--- src/rtl/mdu_pkg.sv ---
// Shared types and constants for the multiply/divide unit. Also provides the
// project-wide width and func-code defines when no defines header has set them.
`ifndef W_FUNC
`define W_FUNC 4
`endif
`ifndef W_DATA
`define W_DATA 32
`endif
`ifndef FUNC_ADD
`define FUNC_ADD 4'd0
`endif
`ifndef FUNC_MUL
`define FUNC_MUL 4'd1
`endif
`ifndef FUNC_DIV
`define FUNC_DIV 4'd2
`endif

package mdu_pkg;
  typedef enum logic [1:0] {
    ST_IDLE = 2'd0,
    ST_MUL  = 2'd1,
    ST_DIV  = 2'd2,
    ST_DONE = 2'd3
  } mdu_state_t;

  localparam int DIV_ITERS = 32;
  localparam int CNT_W     = 6;

  // Magnitude of a 32-bit operand; unsigned operands pass through.
  function automatic logic [31:0] mag(input logic [31:0] v, input logic is_signed);
    return (is_signed && v[31]) ? (32'd0 - v) : v;
  endfunction
endpackage

--- src/rtl/div_iter.sv ---
// Iterative radix-2 restoring divider on operand magnitudes; one quotient bit
// per step, with the quotient/remainder sign fixups applied at the outputs.
module div_iter
  import mdu_pkg::*;
(
  input  logic        clk,
  input  logic        resetn,
  input  logic        load,
  input  logic        step,
  input  logic        sign,
  input  logic [31:0] dividend,
  input  logic [31:0] divisor,
  output logic [31:0] quotient,
  output logic [31:0] remainder
);

  logic [31:0] rem_q, quo_q, dvs_q;
  logic        neg_q_q, neg_r_q;
  logic [32:0] trial;
  logic        ge;
  logic [31:0] rem_next;

  // Trial subtraction is 33 bits wide because the shifted partial remainder
  // can exceed 32 bits before the subtract brings it back below the divisor.
  always_comb begin
    trial    = {rem_q, quo_q[31]};
    ge       = (trial >= {1'b0, dvs_q});
    rem_next = ge ? (trial[31:0] - dvs_q) : trial[31:0];
  end

  always_ff @(posedge clk) begin
    if (!resetn) begin
      rem_q   <= '0;
      quo_q   <= '0;
      dvs_q   <= '0;
      neg_q_q <= 1'b0;
      neg_r_q <= 1'b0;
    end else if (load) begin
      rem_q   <= '0;
      quo_q   <= mag(dividend, sign);
      dvs_q   <= mag(divisor, sign);
      neg_q_q <= sign & (dividend[31] ^ divisor[31]);
      neg_r_q <= sign & dividend[31];
    end else if (step) begin
      rem_q <= rem_next;
      quo_q <= {quo_q[30:0], ge};
    end
  end

  assign quotient  = neg_q_q ? (32'd0 - quo_q) : quo_q;
  assign remainder = neg_r_q ? (32'd0 - rem_q) : rem_q;

endmodule

--- src/rtl/mdu_ctrl.sv ---
// Multiply/divide sequencer for the EX stage: MUL/DIV/DONE FSM, product, HI/LO writes.
// Build option MDU_DIVZERO_FAST_EN: divide by zero skips the iterations and goes to DONE.
module mdu_ctrl
  import mdu_pkg::*;
#(
  parameter int MUL_CYCLES = 2
) (
  input  logic                clk,
  input  logic                resetn,
  input  logic                start,
  input  logic [`W_FUNC-1:0]  func,
  input  logic                sign,
  input  logic [`W_DATA-1:0]  source_a,
  input  logic [`W_DATA-1:0]  source_b,
  input  logic                flush,
  output logic                stall,
  output logic                busy,
  output logic                hi_write,
  output logic                lo_write,
  output logic [`W_DATA-1:0]  hi_write_data,
  output logic [`W_DATA-1:0]  lo_write_data,
  output mdu_state_t          dbg_state
);

  // Handshake: a request is accepted only in IDLE when start=1 with a MUL/DIV
  // func and no flush; stall is raised in that same cycle and held through
  // MUL/DIV, drops in DONE (the one-cycle HI/LO write), and flush always wins.

  mdu_state_t       state_q, state_d;
  logic [CNT_W-1:0] count_q, count_d;
  logic [31:0]      a_q, b_q;
  logic             sign_q, is_div_q;
  logic             accept, wr, div_load, div_step, is_mul_req, is_div_req;
  logic [63:0]      product;
  logic [31:0]      quotient, remainder;
  logic [31:0]      hi_d, lo_d;
  logic             stall_raw;
`ifdef MDU_DIVZERO_FAST_EN
  logic             dz_q;
`endif

  assign is_mul_req = start && (func == `FUNC_MUL);
  assign is_div_req = start && (func == `FUNC_DIV);

  always_comb begin
    state_d   = state_q;
    count_d   = count_q;
    stall_raw = 1'b0;
    accept    = 1'b0;
    wr        = 1'b0;
    div_load  = 1'b0;
    div_step  = 1'b0;
    case (state_q)
      ST_IDLE: begin
        if ((is_mul_req || is_div_req) && !flush) begin
          accept    = 1'b1;
          stall_raw = 1'b1;
          if (is_mul_req) begin
            state_d = ST_MUL;
            count_d = CNT_W'(MUL_CYCLES);
          end else begin
            div_load = 1'b1;
            state_d  = ST_DIV;
            count_d  = CNT_W'(DIV_ITERS);
`ifdef MDU_DIVZERO_FAST_EN
            if (source_b == '0) begin
              state_d = ST_DONE;
              count_d = '0;
            end
`endif
          end
        end
      end
      ST_MUL: begin
        stall_raw = 1'b1;
        count_d   = count_q - 1'b1;
        if (count_q == CNT_W'(1)) state_d = ST_DONE;
      end
      ST_DIV: begin
        stall_raw = 1'b1;
        div_step  = 1'b1;
        count_d   = count_q - 1'b1;
        if (count_q == CNT_W'(1)) state_d = ST_DONE;
      end
      ST_DONE: begin
        wr      = 1'b1;
        count_d = '0;
        state_d = ST_IDLE;
      end
      default: state_d = ST_IDLE;
    endcase
    if (flush) begin
      stall_raw = 1'b0;
      wr        = 1'b0;
      div_step  = 1'b0;
      count_d   = '0;
      state_d   = ST_IDLE;
    end
  end

  always_ff @(posedge clk) begin
    if (!resetn) begin
      state_q  <= ST_IDLE;
      count_q  <= '0;
      a_q      <= '0;
      b_q      <= '0;
      sign_q   <= 1'b0;
      is_div_q <= 1'b0;
    end else begin
      state_q <= state_d;
      count_q <= count_d;
      if (accept) begin
        a_q      <= source_a;
        b_q      <= source_b;
        sign_q   <= sign;
        is_div_q <= is_div_req;
      end
    end
  end

`ifdef MDU_DIVZERO_FAST_EN
  always_ff @(posedge clk) begin
    if (!resetn)    dz_q <= 1'b0;
    else if (accept) dz_q <= is_div_req && (source_b == '0);
  end
`endif

  // Sign-extending both operands to 64 bits makes the low 64 bits of the
  // unsigned product equal to the signed product.
  always_comb begin
    product = {{32{sign_q & a_q[31]}}, a_q} * {{32{sign_q & b_q[31]}}, b_q};
  end

  div_iter u_div_iter (
    .clk       (clk),
    .resetn    (resetn),
    .load      (div_load),
    .step      (div_step),
    .sign      (sign),
    .dividend  (source_a),
    .divisor   (source_b),
    .quotient  (quotient),
    .remainder (remainder)
  );

  always_comb begin
    hi_d = product[63:32];
    lo_d = product[31:0];
    if (is_div_q) begin
      hi_d = remainder;
      lo_d = quotient;
    end
`ifdef MDU_DIVZERO_FAST_EN
    if (dz_q) begin
      hi_d = a_q;
      lo_d = 32'hFFFF_FFFF;
    end
`endif
  end

  assign stall         = stall_raw & resetn;
  assign busy          = (state_q != ST_IDLE);
  assign hi_write      = wr & resetn;
  assign lo_write      = wr & resetn;
  assign hi_write_data = hi_write ? hi_d : '0;
  assign lo_write_data = lo_write ? lo_d : '0;
  assign dbg_state     = state_q;

endmodule

--- config.mk ---
export PLATFORM = ihp-sg13g2
export DESIGN_NAME = mdu_ctrl
export DESIGN_NICKNAME = d
export VERILOG_FILES = /design/src/rtl/mdu_pkg.sv /design/src/rtl/div_iter.sv /design/src/rtl/mdu_ctrl.sv
export SDC_FILE = /design/constraint.sdc
export NUM_CORES = 2
export LEC_CHECK = 0
export BUFFER_PORTS_ARGS = -buffer_cell sg13g2_buf_4
export CAP_MARGIN = 0
export CELL_PAD_IN_SITES_DETAIL_PLACEMENT = 1
export CELL_PAD_IN_SITES_GLOBAL_PLACEMENT = 1
export CORE_MARGIN = 20
export CORE_UTILIZATION = 51
export CTS_BUF_LIST = sg13g2_buf_2
export CTS_CLUSTER_SIZE = 7
export DETAILED_ROUTE_END_ITERATION = 10
export PLACE_DENSITY_LB_ADDON = 0.1
export SYNTH_ARGS = -nofsm -noshare
export SYNTH_HDL_FRONTEND = slang
export SYNTH_SLANG_ARGS = --single-unit
--- constraint.sdc ---
create_clock -name clk -period 6.9 [get_ports clk]
set_input_delay 0.345 -clock clk [delete_from_list [all_inputs] [get_ports clk]]
set_output_delay 0.345 -clock clk [all_outputs]
set_load 0.02 [all_outputs]
==> impl_metrics.env <==
export IMPL_outcome="finished, violations left"
export IMPL_failed_checks="fanout limit"
export IMPL_grt_use_total_pct=14.97
export IMPL_cpPeakStageDelay_ns=0.39
export IMPL_fin_crit_ns=6.807
export IMPL_dr_wl_metal4_um=27830
export IMPL_finalInstanceArea_um2=125800
export IMPL_drv_fanout=1
export IMPL_drive_gt1_share_pct=7.172
export IMPL_tightestPinTransition_ns=0.6817
export IMPL_synth_main_ff_cell="dfrbpq_1"
export IMPL_drt_pass1_iter_count=5
export IMPL_ys_warnings_count=1
export IMPL_final_common_cell="xnor2_1"
export IMPL_whs_ns=0.07969
export IMPL_p_int_uw=1658
export IMPL_drc=0
export IMPL_start_util_pct=51.36
export IMPL_num_rows=129
export IMPL_peakVddDrop_mv=1.048
export IMPL_portBuffers=142
export IMPL_totalWireLength_um=349400
export IMPL_setup_violations=0
export IMPL_crit_required_ns=6.55
export IMPL_cts_tree="done"
export IMPL_hpwlAfterDp_um=292600
export IMPL_power_density_nw_per_um2=17.80
export IMPL_avgRoutedWirePerCell_um=29.55
export IMPL_setup_tns_ns=0
export IMPL_wl_metal3_um=133800
export IMPL_power_switching_share_pct=25.67
export IMPL_r2r_cells=34
export IMPL_path_class="register to output pin"
export IMPL_p_switching_uw=574.8
export IMPL_taps=0
export IMPL_avgSynthCellArea_um2=10.85
export IMPL_cts_sink_count=172
export IMPL_final_core_util_pct=52.62
export IMPL_crit_slowest_cell="o21ai_1"
export IMPL_synth_seq_area_share_pct=6.865
export IMPL_synth_seq_cells=172
export IMPL_cap_violations=0
export IMPL_end_kind="output pin"
export IMPL_insertion_delay_ns=0.53
export IMPL_antenna_found_initial=2
export IMPL_slew_violations=0
export IMPL_core_area_um2=239000
export IMPL_synth_area_um2=122700
export IMPL_ios=143
export IMPL_total_power_uw=2239
export IMPL_crit_fanout=7
export IMPL_cts_buffer_depth=3
export IMPL_skew_ns=0.04086
export IMPL_cts_clk_slew_worst_paths_ns=0.10
export IMPL_vias_per_cell=6.469
export IMPL_final_cell_mix="xnor2_1 (1872), nand2_1 (1779), o21ai_1 (1136)"
export IMPL_slew_limit_headroom_pct=72.81
export IMPL_crit_top_cell="o21ai_1"
export IMPL_drt_first_iter_violations=5380
export IMPL_postRouteAntennaNets=0
export IMPL_nets=11890
export IMPL_power_frac_comb_pct=19.2
export IMPL_die_area_um2=281500
export IMPL_ys_types=39
export IMPL_grt_pass1_wl_um=506600
export IMPL_arrival_ns=6.46
export IMPL_hold_path_depth=3
export IMPL_dieHeight_um=530.6
export IMPL_grt_max_degree=17
export IMPL_grt_pass1_vias=70430
export IMPL_p_clk_share_pct=19.8
export IMPL_vias=76500
export IMPL_p_leak_uw=6.268
export IMPL_fin_crit_sh_pct=98.65
export IMPL_fp_dieW_um=530.6
export IMPL_power_frac_seq_pct=61.0
export IMPL_grt_ovfl_total=0
export IMPL_cts_buffers=49
export IMPL_dpl_cell_area_um2=117600
export IMPL_fmax_mhz=146.9
export IMPL_hold_viol=0
export IMPL_metal2Wirelength_um=187600
export IMPL_place_gp_congestion=0.5050
export IMPL_ys_top_cells_by_area="xnor2_1 (22%), nand2_1 (11%), o21ai_1 (8.4%), dfrbpq_1 (6.9%), xor2_1 (6.1%)"
export IMPL_cts_root_buf="buf_2"
export IMPL_htree_levels=5
export IMPL_syn_instance_count=11320
export IMPL_start_kind="register"
export IMPL_yosysTopAreaCell="xnor2_1"
export IMPL_area_growth_pct=2.454
export IMPL_rsz0062_at_grt="true"
export IMPL_post_synth_top_area_fraction_pct=22.14
export IMPL_worst_hold_path_type="primary input to register"
-- final timing paths --
check,from,endpoint,slack (ns)
max,b_q[4]$_SDFFE_PN0P_,hi_write_data[20],0.09
min,source_a[11],a_q[11]$_SDFFE_PN0P_,0.08
max reg2reg,u_div_iter.quo_q[31]$_SDFFE_PN0P_,u_div_iter.rem_q[25]$_SDFFE_PP0P_,1.31
min reg2reg,count_q[5]$_SDFFE_PP0P_,count_q[5]$_SDFFE_PP0P_,0.31
-- layer usage --
layer   vias to the layer above  share of wire, %  global-route usage [%]
Metal4                       27               8.0                   1.442
Metal1                    37560                 -                       -
Metal5                        -             0.051                       0
Metal2                    35950                54                   39.35
Metal3                     2957                38                   20.99
-- per-stage QoR --
step / std cells / setup slack, ns
after global routing: 11820 / -0.4207
final: 11830 / 0.09312
after CTS: 11260 / -0.001093
after global placement: 11060 / 0.1508
after floorplan: 11490 / 1.635
after detailed placement: 11060 / -0.006623
-- repair_timing --
item	4_1_cts	5_1_grt
pin swaps	105	428
hold buffers	6	17
endpoints found under the hold margin	6	17
cloned	0	0
endpoints found under the setup margin	24	29
setup buffers	131	547
resized for setup	69	386
-- cell families after synthesis --
group / share of synthesized area [%]
simple gates: 30.16
mux: 1.007
compound gates: 20.02
buf+inv: 13.67
other cells: 0.005913
xor+xnor: 28.27
flops: 6.865
-- critical path: cells and delay by family (launching register included) --
kind	cells	cell delay [ns]
XOR/XNOR	2	0.37
flip-flops	1	0.24
AND/OR/NAND/NOR	5	0.59
multiplexers	1	0.17
AO/OA/AOI/OAI	23	3.16
buffers and inverters	11	1.40
-- state kept, by name, indices dropped and copies added (netlist names) --
| register | count |
|---|---|
| dbg_state | 2 |
| is_div_q | 1 |
| a_q | 32 |
| sign_q | 1 |
| u_div_iter.dvs_q | 32 |
| u_div_iter.quo_q | 32 |
| b_q | 32 |
| count_q | 6 |
| u_div_iter.rem_q | 32 |
| u_div_iter.neg_q_q | 1 |
| u_div_iter.neg_r_q | 1 |
-- cell usage after synthesis (80+ instances only) --
cell and n:
a21o_1 231, a21oi_1 721, a221oi_1 80, a22oi_1 323, and2_1 337, buf_1 906, buf_2 203, buf_4 178
buf_8 169, dfrbpq_1 172, inv_1 252, nand2_1 1813, nand2b_1 251, nand3_1 144, nand4_1 253, nor2_1 847
nor2b_1 198, nor3_1 157, o21ai_1 1136, or2_1 236, xnor2_1 1872, xor2_1 518
-- power by group through the flow --
stage | registers [uW] | logic [uW] | clock network (uW)
4_1_cts | 1360 | 403 | 440
6_report | 1370 | 431 | 442
3_5_place_dp | 1400 | 396 | 0
5_1_grt | 1360 | 469 | 488
3_3_place_gp | 1400 | 385 | 0
2_1_floorplan | 1380 | 308 | 0
-- cell type report --
| type | instances | area, um2 |
|---|---|---|
| Antenna cell | 1 | 5.443 |
| Clock buffer | 49 | 444.5 |
| Clock inverter | 12 | 65.32 |
| Fill cell | 19220 | 113200 |
| Inverter | 253 | 1388 |
| Multi-Input combinational cell | 9424 | 98070 |
| Sequential cell | 172 | 8513 |
| Tie cell | 172 | 1248 |
| Timing Repair Buffer | 1742 | 16020 |
(Power assumes the default switching activity.)
